<file path="config.mk">
export PLATFORM = asap7
export DESIGN_NAME = l2_victim_buffer
export DESIGN_NICKNAME = d
export VERILOG_FILES = /design/src/rtl/l2_victim_buffer_pkg.sv /design/src/rtl/l2_victim_buffer_control.sv /design/src/rtl/l2_victim_buffer.sv
export SDC_FILE = /design/constraint.sdc
export NUM_CORES = 1
export LEC_CHECK = 0
export BUFFER_PORTS_ARGS = -buffer_cell BUFx2_ASAP7_75t_R
export CORE_AREA = 0.5 0.5 18.7 18.9
export CORNER = TC
export DETAILED_ROUTE_END_ITERATION = 8
export DIE_AREA = 0 0 19.2 19.4
export PLACE_DENSITY = 0.66
export RECOVER_POWER = 100
export SETUP_SLACK_MARGIN = 2.0
export SKIP_CTS_REPAIR_TIMING = 1
export SLEW_MARGIN = 15
export SYNTH_ARGS = -nofsm -noshare
export SYNTH_HDL_FRONTEND = slang
export SYNTH_SLANG_ARGS = --single-unit
</file>
<file path="constraint.sdc">
# times in ps, capacitances in fF
create_clock -name clk -period 340 [get_ports clk]
set_clock_uncertainty 10 [all_clocks]
set_input_delay 17 -clock clk [delete_from_list [all_inputs] [get_ports clk]]
set_output_delay 17 -clock clk [all_outputs]
set_load 2 [all_outputs]
</file>
<file path="src/rtl/l2_victim_buffer_pkg.sv">
// Shared types and widths for the L2 victim (write-back) buffer.
// Line offset width follows from the line size in bytes.
package l2_victim_buffer_pkg;

    localparam int unsigned VB_ADDR_WIDTH = 16;
    localparam int unsigned VB_LINE_WIDTH = 128;

    typedef logic [VB_ADDR_WIDTH-1:0] lc3b_word;
    typedef logic [VB_LINE_WIDTH-1:0] lc3b_L2_line;

    typedef enum logic [1:0] {
        VB_IDLE     = 2'd0,
        VB_READ_MEM = 2'd1,
        VB_DRAIN    = 2'd2
    } vb_state_t;

endpackage

</file>
<file path="src/rtl/l2_victim_buffer_control.sv">
// Victim buffer sequencing: L2 handshake decode, buffer load/clear strobes
// and the memory-side read/drain FSM.
module l2_victim_buffer_control
    import l2_victim_buffer_pkg::*;
(
    input  logic clk,
    input  logic rst,
    input  logic mem_read,
    input  logic mem_write,
    input  logic line_match,
    input  logic buf_valid,
    input  logic pmem_resp,
    output logic mem_resp,
    output logic buf_load,
    output logic buf_clear,
    output logic pmem_read,
    output logic pmem_write
);

    vb_state_t state;
    vb_state_t state_next;
    logic      req_rd;
    logic      req_wr;

    // Both strobes high is treated the same as no request.
    assign req_rd = mem_read & ~mem_write;
    assign req_wr = mem_write & ~mem_read;

    always_comb begin
        state_next = state;
        mem_resp   = 1'b0;
        buf_load   = 1'b0;
        buf_clear  = 1'b0;
        case (state)
            VB_IDLE: begin
                if (req_rd) begin
                    if (line_match) mem_resp   = 1'b1;
                    else            state_next = VB_READ_MEM;
                end else if (req_wr) begin
                    if (!buf_valid || line_match) begin
                        buf_load = 1'b1;
                        mem_resp = 1'b1;
                    end else begin
                        state_next = VB_DRAIN;
                    end
                end else if (buf_valid) begin
                    state_next = VB_DRAIN;
                end
            end
            VB_READ_MEM: begin
                if (pmem_resp) begin
                    mem_resp   = 1'b1;
                    state_next = VB_IDLE;
                end
            end
            VB_DRAIN: begin
                if (req_rd && line_match) mem_resp = 1'b1;
                if (pmem_resp) begin
                    buf_clear  = 1'b1;
                    state_next = VB_IDLE;
                end
            end
            default: state_next = VB_IDLE;
        endcase
    end

    // Memory strobes are registered images of the next state.
    always_ff @(posedge clk) begin
        if (rst) begin
            state      <= VB_IDLE;
            pmem_read  <= 1'b0;
            pmem_write <= 1'b0;
        end else begin
            state      <= state_next;
            pmem_read  <= (state_next == VB_READ_MEM);
            pmem_write <= (state_next == VB_DRAIN);
        end
    end

endmodule

</file>
<file path="src/rtl/l2_victim_buffer.sv">
// Single-entry victim buffer between L2 and physical memory: holds one
// evicted line, serves hits on it and drains it when memory is idle.
module l2_victim_buffer
    import l2_victim_buffer_pkg::*;
#(
    parameter int unsigned ADDR_WIDTH = VB_ADDR_WIDTH,
    parameter int unsigned LINE_WIDTH = VB_LINE_WIDTH
) (
    input  logic                  clk,
    input  logic                  rst,
    input  logic                  mem_read,
    input  logic                  mem_write,
    input  logic [ADDR_WIDTH-1:0] mem_address,
    input  logic [LINE_WIDTH-1:0] mem_wdata,
    output logic [LINE_WIDTH-1:0] mem_rdata,
    output logic                  mem_resp,
    output logic                  pmem_read,
    output logic                  pmem_write,
    output logic [ADDR_WIDTH-1:0] pmem_address,
    output logic [LINE_WIDTH-1:0] pmem_wdata,
    input  logic [LINE_WIDTH-1:0] pmem_rdata,
    input  logic                  pmem_resp
);

    localparam int unsigned OFFSET_W = $clog2(LINE_WIDTH / 8);
    localparam int unsigned TAG_W    = ADDR_WIDTH - OFFSET_W;

    logic                  buf_valid;
    logic [TAG_W-1:0]      buf_tag;
    logic [LINE_WIDTH-1:0] buf_data;
    logic                  line_match;
    logic                  buf_load;
    logic                  buf_clear;

    assign line_match = buf_valid && (mem_address[ADDR_WIDTH-1:OFFSET_W] == buf_tag);

    always_ff @(posedge clk) begin
        if (rst) begin
            buf_valid <= 1'b0;
            buf_tag   <= '0;
            buf_data  <= '0;
        end else if (buf_load) begin
            buf_valid <= 1'b1;
            buf_tag   <= mem_address[ADDR_WIDTH-1:OFFSET_W];
            buf_data  <= mem_wdata;
        end else if (buf_clear) begin
            buf_valid <= 1'b0;
        end
    end

    // pmem_read is only high in READ_MEM, so it doubles as the data/address select.
    assign mem_rdata    = pmem_read ? pmem_rdata : buf_data;
    assign pmem_address = pmem_read ? mem_address : {buf_tag, {OFFSET_W{1'b0}}};
    assign pmem_wdata   = buf_data;

    l2_victim_buffer_control u_ctrl (
        .clk        (clk),
        .rst        (rst),
        .mem_read   (mem_read),
        .mem_write  (mem_write),
        .line_match (line_match),
        .buf_valid  (buf_valid),
        .pmem_resp  (pmem_resp),
        .mem_resp   (mem_resp),
        .buf_load   (buf_load),
        .buf_clear  (buf_clear),
        .pmem_read  (pmem_read),
        .pmem_write (pmem_write)
    );

endmodule
</file>
<file path="asap7_excerpts/config.mk">
# Excerpt of asap7/config.mk
# A value set with ?= is a default, which the design's own settings replace.
export DONT_USE_CELLS          = *x1p*_ASAP7* *xp*_ASAP7*
export DONT_USE_CELLS          += SDF* ICG*
export MIN_ROUTING_LAYER       ?= M2
export MIN_CLK_ROUTING_LAYER   ?= M4
export MAX_ROUTING_LAYER       ?= M7
</file>
<file path="asap7_excerpts/tech.lef">
# Excerpt of asap7/lef/asap7_tech_1x_201209.lef
LAYER M1
  TYPE ROUTING ;
  DIRECTION VERTICAL ;
  PITCH 0.036 ;
  WIDTH 0.018 ;
END M1
LAYER M2
  TYPE ROUTING ;
  DIRECTION HORIZONTAL ;
  WIDTH 0.018 ;
  PITCH 0.045 0.036 ;
END M2
LAYER M3
  TYPE ROUTING ;
  DIRECTION VERTICAL ;
  PITCH 0.036 ;
  WIDTH 0.018 ;
END M3
LAYER M4
  TYPE ROUTING ;
  DIRECTION HORIZONTAL ;
  PITCH 0.048 ;
  WIDTH 0.024 ;
END M4
LAYER M5
  TYPE ROUTING ;
  DIRECTION VERTICAL ;
  PITCH 0.048 ;
  WIDTH 0.024 ;
END M5
LAYER M6
  TYPE ROUTING ;
  DIRECTION HORIZONTAL ;
  PITCH 0.064 ;
  WIDTH 0.032 ;
END M6
LAYER M7
  TYPE ROUTING ;
  DIRECTION VERTICAL ;
  PITCH 0.064 ;
  WIDTH 0.032 ;
  TYPE ROUTING ;
  DIRECTION VERTICAL ;
END M7
# Excerpt of asap7/lef/asap7sc7p5t_28_R_1x_220121a.lef
SITE asap7sc7p5t
  CLASS CORE ;
  SIZE 0.054 BY 0.270 ;
END asap7sc7p5t
</file>
<file path="asap7_excerpts/setRC.tcl">
# Excerpt of asap7/setRC.tcl
# kohm/um and fF/um, for estimates until the routed wires are extracted.
set_layer_rc -layer M2 -resistance 4.62311E-02 -capacitance 1.84542E-01
set_layer_rc -layer M3 -resistance 3.63251E-02 -capacitance 1.53955E-01
set_layer_rc -layer M4 -resistance 2.03083E-02 -capacitance 1.89434E-01
set_layer_rc -layer M5 -resistance 1.93005E-02 -capacitance 1.71593E-01
set_layer_rc -layer M6 -resistance 1.18619E-02 -capacitance 1.76146E-01
set_layer_rc -layer M7 -resistance 1.25311E-02 -capacitance 1.47030E-01
set_wire_rc -signal -resistance 3.23151E-02 -capacitance 1.73323E-01
set_wire_rc -clock -resistance 5.13971E-02 -capacitance 1.44549E-01
</file>
<file path="asap7_excerpts/cells.lib">
/* Parts of the Liberty data used for synthesis and timing (excerpt, values as in the source). It
   holds, for a selection of cell families, the type with the most total area after synthesis of the
   first run. Some cells of the worst setup path after synthesis of the first run are included. Some
   of that path's arcs have their delay table, in full. All files have the units and conditions of
   the first. Everything else is left out. */
/* asap7/lib/NLDM/asap7sc7p5t_AO_RVT_TT_nldm_211120.lib.gz */
library (asap7sc7p5t_AO_RVT_TT_nldm_211120) {
  delay_model : table_lookup;
  capacitive_load_unit (1,ff);
  leakage_power_unit : "1pW";
  time_unit : "1ps";
  voltage_unit : "1V";
  nom_temperature : 25;
  nom_voltage : 0.7;
  operating_conditions (PVT_0P7V_25C) {
    process : 1;
    temperature : 25;
    voltage : 0.7;
  }
  cell (AO21x1_ASAP7_75t_R) {
    area : 0.08748;
    leakage_power () {
      value : 121.333;
    }
    pin (Y) {
      direction : output;
      function : "(A1 * A2) + (B)";
    }
    pin (A1) {
      direction : input;
      capacitance : 0.556025;
      rise_capacitance : 0.556025;
      fall_capacitance : 0.547479;
    }
    pin (A2) {
      direction : input;
      capacitance : 0.57002;
      rise_capacitance : 0.57002;
      fall_capacitance : 0.56961;
    }
    pin (B) {
      direction : input;
      capacitance : 0.570737;
      rise_capacitance : 0.56451;
      fall_capacitance : 0.570737;
    }
  }
}
/* asap7/lib/NLDM/asap7sc7p5t_INVBUF_RVT_TT_nldm_220122.lib.gz */
library (asap7sc7p5t_INVBUF_RVT_TT_nldm_211120) {
  lu_table_template (delay_template_7x7_x1) {
    variable_1 : input_net_transition;
    variable_2 : total_output_net_capacitance;
  }
  cell (BUFx3_ASAP7_75t_R) {
    area : 0.08748;
    pin (Y) {
      direction : output;
      function : "A";
      timing () {
        related_pin : "A";
        timing_sense : positive_unate;
        timing_type : combinational;
        cell_rise (delay_template_7x7_x1) {
          index_1 ("5, 10, 20, 40, 80, 160, 320");
          index_2 ("1.44, 2.88, 5.76, 11.52, 23.04, 46.08, 92.16");
          values ( \
            "15.3359, 17.743, 21.9643, 29.8402, 45.2127, 75.7325, 136.685", \
            "17.108, 19.5031, 23.7218, 31.6066, 46.9681, 77.5072, 138.462", \
            "20.3993, 22.7706, 26.961, 34.7612, 50.1283, 80.6707, 141.619", \
            "25.6271, 28.069, 32.3295, 40.228, 55.5787, 85.9752, 146.954", \
            "32.6833, 35.2581, 39.5581, 47.4627, 62.842, 93.3083, 154.336", \
            "41.9449, 44.8229, 49.3642, 57.2867, 72.6131, 103.187, 164.469", \
            "53.6869, 56.99, 62.0785, 70.2437, 85.4655, 115.86, 176.886" \
          );
        }
      }
    }
    pin (A) {
      direction : input;
      capacitance : 0.62959;
      rise_capacitance : 0.62959;
      fall_capacitance : 0.629566;
    }
  }
}
/* asap7/lib/NLDM/asap7sc7p5t_OA_RVT_TT_nldm_211120.lib.gz */
library (asap7sc7p5t_OA_RVT_TT_nldm_211120) {
  cell (OA211x2_ASAP7_75t_R) {
    area : 0.11664;
    leakage_power () {
      value : 158.446;
    }
    pin (Y) {
      direction : output;
      function : "(A1 * B * C) + (A2 * B * C)";
    }
    pin (A1) {
      direction : input;
      capacitance : 0.488092;
      rise_capacitance : 0.483123;
      fall_capacitance : 0.488092;
    }
    pin (A2) {
      direction : input;
      capacitance : 0.516908;
      rise_capacitance : 0.516651;
      fall_capacitance : 0.516908;
    }
    pin (B) {
      direction : input;
      capacitance : 0.393812;
      rise_capacitance : 0.393812;
      fall_capacitance : 0.387549;
    }
    pin (C) {
      direction : input;
      capacitance : 0.404454;
      rise_capacitance : 0.404454;
      fall_capacitance : 0.395856;
    }
  }
}
/* asap7/lib/NLDM/asap7sc7p5t_SEQ_RVT_TT_nldm_220123.lib */
library (asap7sc7p5t_SEQ_RVT_TT_nldm_220123) {
  cell (DFFHQNx1_ASAP7_75t_R) {
    area : 0.2916;
    leakage_power () {
      value : 229.737;
    }
    pin (QN) {
      direction : output;
      function : "IQN";
    }
    pin (CLK) {
      direction : input;
      capacitance : 0.474736;
      rise_capacitance : 0.474467;
      fall_capacitance : 0.474736;
    }
    pin (D) {
      direction : input;
      capacitance : 0.558822;
      rise_capacitance : 0.558822;
      fall_capacitance : 0.555706;
    }
    ff (IQN,IQNN) {
      clocked_on : "CLK";
      next_state : "!D";
    }
  }
}
/* asap7/lib/NLDM/asap7sc7p5t_SIMPLE_RVT_TT_nldm_211120.lib.gz */
library (asap7sc7p5t_SIMPLE_RVT_TT_nldm_211120) {
  lu_table_template (delay_template_7x7_x1) {
    variable_1 : input_net_transition;
    variable_2 : total_output_net_capacitance;
  }
  cell (AND4x1_ASAP7_75t_R) {
    area : 0.10206;
    pin (Y) {
      direction : output;
      function : "(A * B * C * D)";
      timing () {
        related_pin : "D";
        timing_sense : positive_unate;
        timing_type : combinational;
        cell_rise (delay_template_7x7_x1) {
          index_1 ("5, 10, 20, 40, 80, 160, 320");
          index_2 ("0.72, 1.44, 2.88, 5.76, 11.52, 23.04, 46.08");
          values ( \
            "29.5886, 33.749, 40.7354, 53.0173, 76.1411, 121.677, 212.504", \
            "30.4969, 34.6569, 41.6379, 53.9234, 77.0467, 122.586, 213.414", \
            "32.0554, 36.2086, 43.1849, 55.4628, 78.6047, 124.145, 214.974", \
            "34.6562, 38.8643, 45.865, 58.1706, 81.3226, 126.866, 217.701", \
            "38.5655, 42.8539, 50.0161, 62.5208, 85.8363, 131.424, 222.226", \
            "44.3207, 48.7929, 56.1568, 68.806, 92.2608, 138.17, 229.015", \
            "52.2976, 57.1565, 64.9363, 77.9742, 101.703, 147.589, 238.849" \
          );
        }
      }
    }
    pin (A) {
      direction : input;
      capacitance : 0.59462;
      rise_capacitance : 0.593463;
      fall_capacitance : 0.59462;
    }
    pin (B) {
      direction : input;
      capacitance : 0.552521;
      rise_capacitance : 0.552521;
      fall_capacitance : 0.541169;
    }
    pin (C) {
      direction : input;
      capacitance : 0.549304;
      rise_capacitance : 0.549304;
      fall_capacitance : 0.53609;
    }
    pin (D) {
      direction : input;
      capacitance : 0.567779;
      rise_capacitance : 0.567779;
      fall_capacitance : 0.554802;
    }
  }
}
</file>
# Cells and area after synthesis of the first run, for the excerpt's cell types
# synth_cells_by_type
lib_cell	count	area_um2
DFFHQNx1	143	41.699
AO21x1	281	24.582
OA211x2	139	16.213
BUFx3	9	0.787
AND4x1	7	0.714
types not in the excerpt (17)	405	31.172
total	984	115.167

# Worst setup path after synthesis of the first run, arc by arc
# Ideal clock, no wire load.
# synth_launch
kind	reg2reg
launch_clock_arrival_ps	0.0
# synth_arcs
lib_cell	pins	edges	in_slew_ps	fanout	load_cap_fF	arc_delay_ps	out_arrival_ps
DFFHQNx1	CLK -> QN	rise -> rise	0.0	2	2.14	53.9	53.9
XOR2x1	B -> Y	rise -> rise	30.8	1	0.57	24.0	77.9
AND4x1	D -> Y	rise -> rise	15.3	3	2.20	39.2	117.0
AO31x2	A1 -> Y	rise -> rise	27.2	7	5.80	36.8	153.8
BUFx6f	A -> Y	rise -> rise	31.6	10	6.22	25.4	179.3
BUFx3	A -> Y	rise -> rise	14.0	10	5.44	24.6	203.8
AND4x1	C -> Y	rise -> rise	20.1	1	0.57	31.1	234.9
AO21x2	B -> Y	rise -> rise	13.5	1	0.56	16.6	251.5
# synth_path_end
t_arrival_ps	251.5
required_ps	312.4
slack_ps	60.9

==> flow_metrics.py, run 1 <==
metrics = {
    "routing": {
        "drtPass1Iterations": 4,
        "wirelength_mm": 4.101,
        "drc": 0,
        "viasPerCell": 6.467,
        "vias": 12876,
        "drt-initial-drc-count": 243,
        "postRouteAntennaNets": 0,
        "wl_m3_mm": 1.878,
        "m4_length_um": 566,
        "m2Wirelength_mm": 1.447,
        "wire_per_inst_um": 2.060,
    },
    "cells_and_area": {
        "final_design_area_no_fill_sq_um": 194.4,
        "nFillCells": 1797,
        "final_cell_mix": "BUFx2, AO21x1, INVx1, DFFHQNx1, OA211x2",
        "multi_input_area_sq_um": 60.26,
        "regArea_sq_um": 41.73,
        "area_delta_synth_final_pct": 68.77,
        "fin_nets": 2121,
        "insertedDiodeCount": 0,
        "final_common_cell": "BUFx2",
        "drive_gt1_share_pct": 67.92,
    },
    "setup_path": {
        "arrival_ps": 455,
        "cp.required_ps": 407,
        "crit_chain": "XOR2x1 > AND4x1 > AO31x2 > BUFx4f > NAND2x2 > BUFx12f > OA211x2 > BUFx2",
        "cp_slowest_cell": "OA211x2",
        "start_kind": "register",
        "critPathKind": "reg -> reg",
        "cp_num_buf_inv": 3,
        "crit_family": "compound AO/OA/AOI/OAI gates",
        "slowest_delay_ps": 69,
        "cp-end-kind": "register",
        "path_max_fanout": 86,
    },
    "run_status": {
        "failed_checks": "hold timing, setup timing",
        "outcome": "complete, but fails checks",
    },
    "synthesis": {
        "synth.largest_area_cell": "DFFHQNx1",
        "ys_ff_latch": 143,
        "synth_compound_area_share_pct": 36.12,
        "syn_area_sq_um": 115.2,
        "synth.avg_cell_area_sq_um": 0.1170,
        "yosys-top-cells-area": "DFFHQNx1, AO21x1, OA211x2",
        "yosys_warnings": 1,
        "netlist_instances": 984,
        "ys_types": 22,
        "synth-xor-area-share_pct": 1.823,
        "synthSimpleGateAreaFrac_pct": 12.53,
        "synth_seq_area_share_pct": 36.21,
        "synth_fa_ha_area_share_pct": 0,
        "syn_nets": 1261,
        "synth_top_area_share_pct": 36.21,
        "synth_comb_area_leader": "compound AO/OA/AOI/OAI gates",
    },
    "placement": {
        "hpwlAfterDp_mm": 2.607,
        "io_buffers": 551,
        "dpl_cell_area_sq_um": 152.8,
        "place.gp.congestion": 0.5919,
        "dpl_worst_slack_ps": 45.56,
    },
    "power_and_ir_drop": {
        "leakagePower_nw": 214.2,
        "ir_worst_vdd_mv": 4.079,
        "power_density_nw_per_um2": 9043,
        "total_power_w": 0.001758,
    },
    "sta": {
        "slew_violations": 0,
        "finalSetupViolCount": 94,
        "worst_slack_ps": -47.73,
        "rsz0062_at_grt": "true",
        "holdWs_ps": -39.97,
        "max_freq_mhz": 2579,
        "relSlewSlack_pct": 42.22,
        "layout_min_cycle_time_ps": 387.7,
        "finalHoldViolations": 75,
        "period_share_pct": 114.0,
        "tightest_slew_ps": 184.9,
    },
    "global_route": {
        "grt.total_usage_pct": 10.83,
        "grt_max_degree": 146,
        "grt-ovfl-total": 0,
        "grt_first_pass_wirelength_mm": 5.192,
        "grt_pass1_vias": 10176,
    },
    "die": {
        "rows": 68,
        "fp.dieH_um": 19.40,
        "core-area_sq_um": 333.1,
        "start_util_pct": 34.57,
        "die-area_sq_um": 372.5,
        "die_x_um": 19.20,
        "pin_count": 552,
    },
    "cts": {
        "cts_tree": "done",
        "cts_max_path_buffers": 2,
        "clock_latency_ps": 84,
        "cts_buffers": 17,
        "cts.sinks": 143,
        "clk_pin_slew_ps": 18,
        "htreeDepth": 4,
        "clockRootBuffer": "BUFx4",
    },
    "job": {
        "cap_viol_max_count": 0,
    },
    "hold_path": {
        "hold_path_class": "in -> reg",
    },
}
==> where the power goes <==
group | switching (W) | internal [W]
clock network | 0.000217 | 0.000338
registers | 0.0000136 | 0.000556
logic | 0.000267 | 0.000366
total | 0.000497 | 0.00126
==> cell type report <==
type                            instances  area share (%)
Multi-Input combinational cell        601           31.00
Sequential cell                       143           21.47
Inverter                              146           3.368
Timing Repair Buffer                  935           38.96
Clock inverter                          8          0.4876
Clock buffer                           22           2.670
Tap cell                              136           2.040
==> synthesized netlist by cell type, drive strengths merged <==
library cell and instances:
AO21 282, INV 146, AND2 145, DFFHQN 143
OA211 139, BUF 94, XOR2 12, AND4 7
AOI21 3, OR2 3, AND3 2, NAND2 2
OR3 2, AO31 1, AO32 1, NOR2 1
OR4 1
==> through the flow <==
step / util, % / setup TNS [ps] / instances
after global placement: 45.87 / 0 / 1592
after detailed placement: 45.87 / 0 / 1592
after CTS: 47.71 / -2469 / 1622
final: 58.35 / -1602 / 1991
after floorplan: - / 0 / 984
after global routing: 58.35 / -1778 / 1991
==> cell families after synthesis <==
group,count (synthesis)
buffers and inverters,240
flip-flops,143
AO/OA/AOI/OAI,426
XOR/XNOR,12
AND/OR/NAND/NOR,163
==> final timing paths <==
check	cells past startpoint	from	slack (ps)	end
max reg2reg	8	buf_tag[8]	-48	pmem_wdata[101]
max	8	buf_tag[8]	-48	pmem_wdata[101]
min	2	mem_address[13]	-40	buf_tag[9]
min reg2reg	2	pmem_wdata[106]	68	pmem_wdata[106]
==> sequential cells by signal (all words and copies together) (netlist names) <==
signal and cells:
buf_valid 1, pmem_wdata 128, u_ctrl.state 2, buf_tag 12
==> layer usage <==
layer / share of wire (%) / track usage (%)
M2: 35 / 24.63
M3: 46 / 18.52
M4: 14 / 5.364
M5: 5.1 / 5.356
M6: 0 / 0
M7: 0 / 0
Note: power is estimated with default switching activity, not from simulation.
==> inputs of run 2 (changes only) <==
Clock period 340 ps to 479 ps, I/O delays scaled along.
==> run 2 against run 1 <==
Net effect:
- the flow finishes with violations (hold timing)
- cell count decreased by 2.2%
- largest power group unchanged
- via count decreased by 1.7%
- core utilization decreased by 3.8 points
- largest cell class unchanged
==> flow_metrics.py, run 2 (same netlist as run 1, synthesis figures left out) <==
metrics = {
    "sta": {
        "holdWs_ps": -37.38,
        "finalHoldViolations": 36,
        "relSlewSlack_pct": 5.676,
        "finalSetupViolCount": 0,
        "slew_violations": 0,
        "period_share_pct": 93.54,
        "tightest_slew_ps": 301.8,
        "layout_min_cycle_time_ps": 448.1,
        "rsz0062_at_grt": "false",
        "max_freq_mhz": 2232,
        "tns_ps": 0,
    },
    "run_status": {
        "outcome": "complete, but fails checks",
        "failed_checks": "hold timing",
    },
    "cells_and_area": {
        "insertedDiodeCount": 0,
        "final_cell_mix": "BUFx2, AO21x1, AND2x2, INVx1, DFFHQNx1",
        "largest_reg_flops": 128,
        "final_common_cell": "BUFx2",
        "nFillCells": 1876,
        "drive_gt1_share_pct": 67.05,
        "fin_nets": 2077,
        "final_design_area_no_fill_sq_um": 181.6,
        "multi_input_area_sq_um": 58.13,
        "regArea_sq_um": 41.73,
        "area_delta_synth_final_pct": 57.72,
        "finish.utilization_pct": 54.53,
    },
    "die": {
        "die-area_sq_um": 372.5,
        "start_util_pct": 34.57,
        "pin_count": 552,
        "core-area_sq_um": 333.1,
        "die_x_um": 19.20,
        "rows": 68,
        "fp.dieH_um": 19.40,
    },
    "cts": {
        "clockRootBuffer": "BUFx4",
        "htreeDepth": 4,
        "clk_pin_slew_ps": 16,
        "clock_latency_ps": 83,
        "cts_max_path_buffers": 2,
        "cts_buffers": 17,
        "cts_tree": "done",
        "cts.sinks": 143,
    },
    "routing": {
        "vias": 12651,
        "postRouteAntennaNets": 0,
        "wirelength_mm": 3.769,
        "drt-initial-drc-count": 230,
        "wire_per_inst_um": 1.935,
        "viasPerCell": 6.494,
        "drtPass1Iterations": 4,
        "drc": 0,
    },
    "job": {
        "cap_viol_max_count": 0,
    },
    "global_route": {
        "grt_first_pass_wirelength_mm": 5.252,
        "grt.total_usage_pct": 10.93,
        "grt_max_degree": 88,
        "grt-ovfl-total": 0,
        "grt_pass1_vias": 10292,
    },
    "placement": {
        "place.gp.congestion": 0.5997,
        "hpwlAfterDp_mm": 2.613,
        "dpl_cell_area_sq_um": 152.0,
        "io_buffers": 551,
    },
    "hold_path": {
        "hp-start": "mem_wdata[80]",
        "hold_path_class": "in -> reg",
    },
    "setup_path": {
        "arrival_ps": 414,
        "cp.required_ps": 445,
        "crit_chain": "INVx2 > BUFx6f > AO21x1 > BUFx2",
        "cp-end-kind": "output pin",
        "start_kind": "register",
        "critPathKind": "reg -> out",
        "path_max_fanout": 60,
        "slowest_delay_ps": 93,
        "cp-startpoint": "u_ctrl.state[0]",
        "cp_num_buf_inv": 3,
        "cp_slowest_cell": "INVx2",
        "crit_family": "buffers and inverters",
        "reg2reg_from": "buf_tag[0]",
    },
    "power_and_ir_drop": {
        "power_density_nw_per_um2": 6643,
        "ir_worst_vdd_mv": 2.903,
        "leakagePower_nw": 186.1,
    },
}
-- run 2: cell count changes in the layout (fill, tap and decap cells not counted), sizes merged --
cell / delta
INV: +1
CKINVDC: -1
BUF: -43
-- run 2: routing by layer --
| metal | routed length [um] | vias to the layer above | GRT usage [%] |
|---|---|---|---|
| M7 | 0 | - | 0 |
| M6 | 0 | 0 | 0 |
| M5 | 226 | 0 | 5.129 |
| M4 | 479 | 305 | 5.015 |
| M3 | 1695 | 993 | 19.34 |
| M2 | 1368 | 6423 | 24.70 |
| M1 | - | 4930 | - |
-- run 2: cell type report --
| type | count | share of cell area, % |
|---|---|---|
| flip-flops and latches | 143 | 22.97 |
| clock buffers | 23 | 2.898 |
| inverters | 146 | 3.532 |
| repair buffers | 891 | 36.00 |
| well taps | 136 | 2.183 |
| multi-input cells | 601 | 32.00 |
| clock inverters | 8 | 0.4094 |
-- run 2: power by group --
part	internal, W	total, W	switching, W
Combinational	0.000228	0.000406	0.000178
Clock	0.000242	0.000396	0.000154
Sequential	0.000395	0.000404	0.00000960
Total	0.000864	0.00121	0.000342
-- run 2: stage by stage --
stage	instances	power, W	setup slack, ps
after CTS	1622	0.001160	64.76
after global placement	1591	0.0007681	152.4
after floorplan	984	0.0006563	199.9
after global routing	1948	0.001240	22.43
final	1948	0.001207	30.94
after detailed placement	1591	0.0007696	152.5
-- run 2: worst paths after layout --
check	end	slack, ps	cells after the start
worst min register to register	pmem_wdata[106]	68	2
worst min-delay path	pmem_wdata[80]	-37	2
worst max-delay path	mem_rdata[103]	31	4
worst max register to register	pmem_wdata[67]	55	7
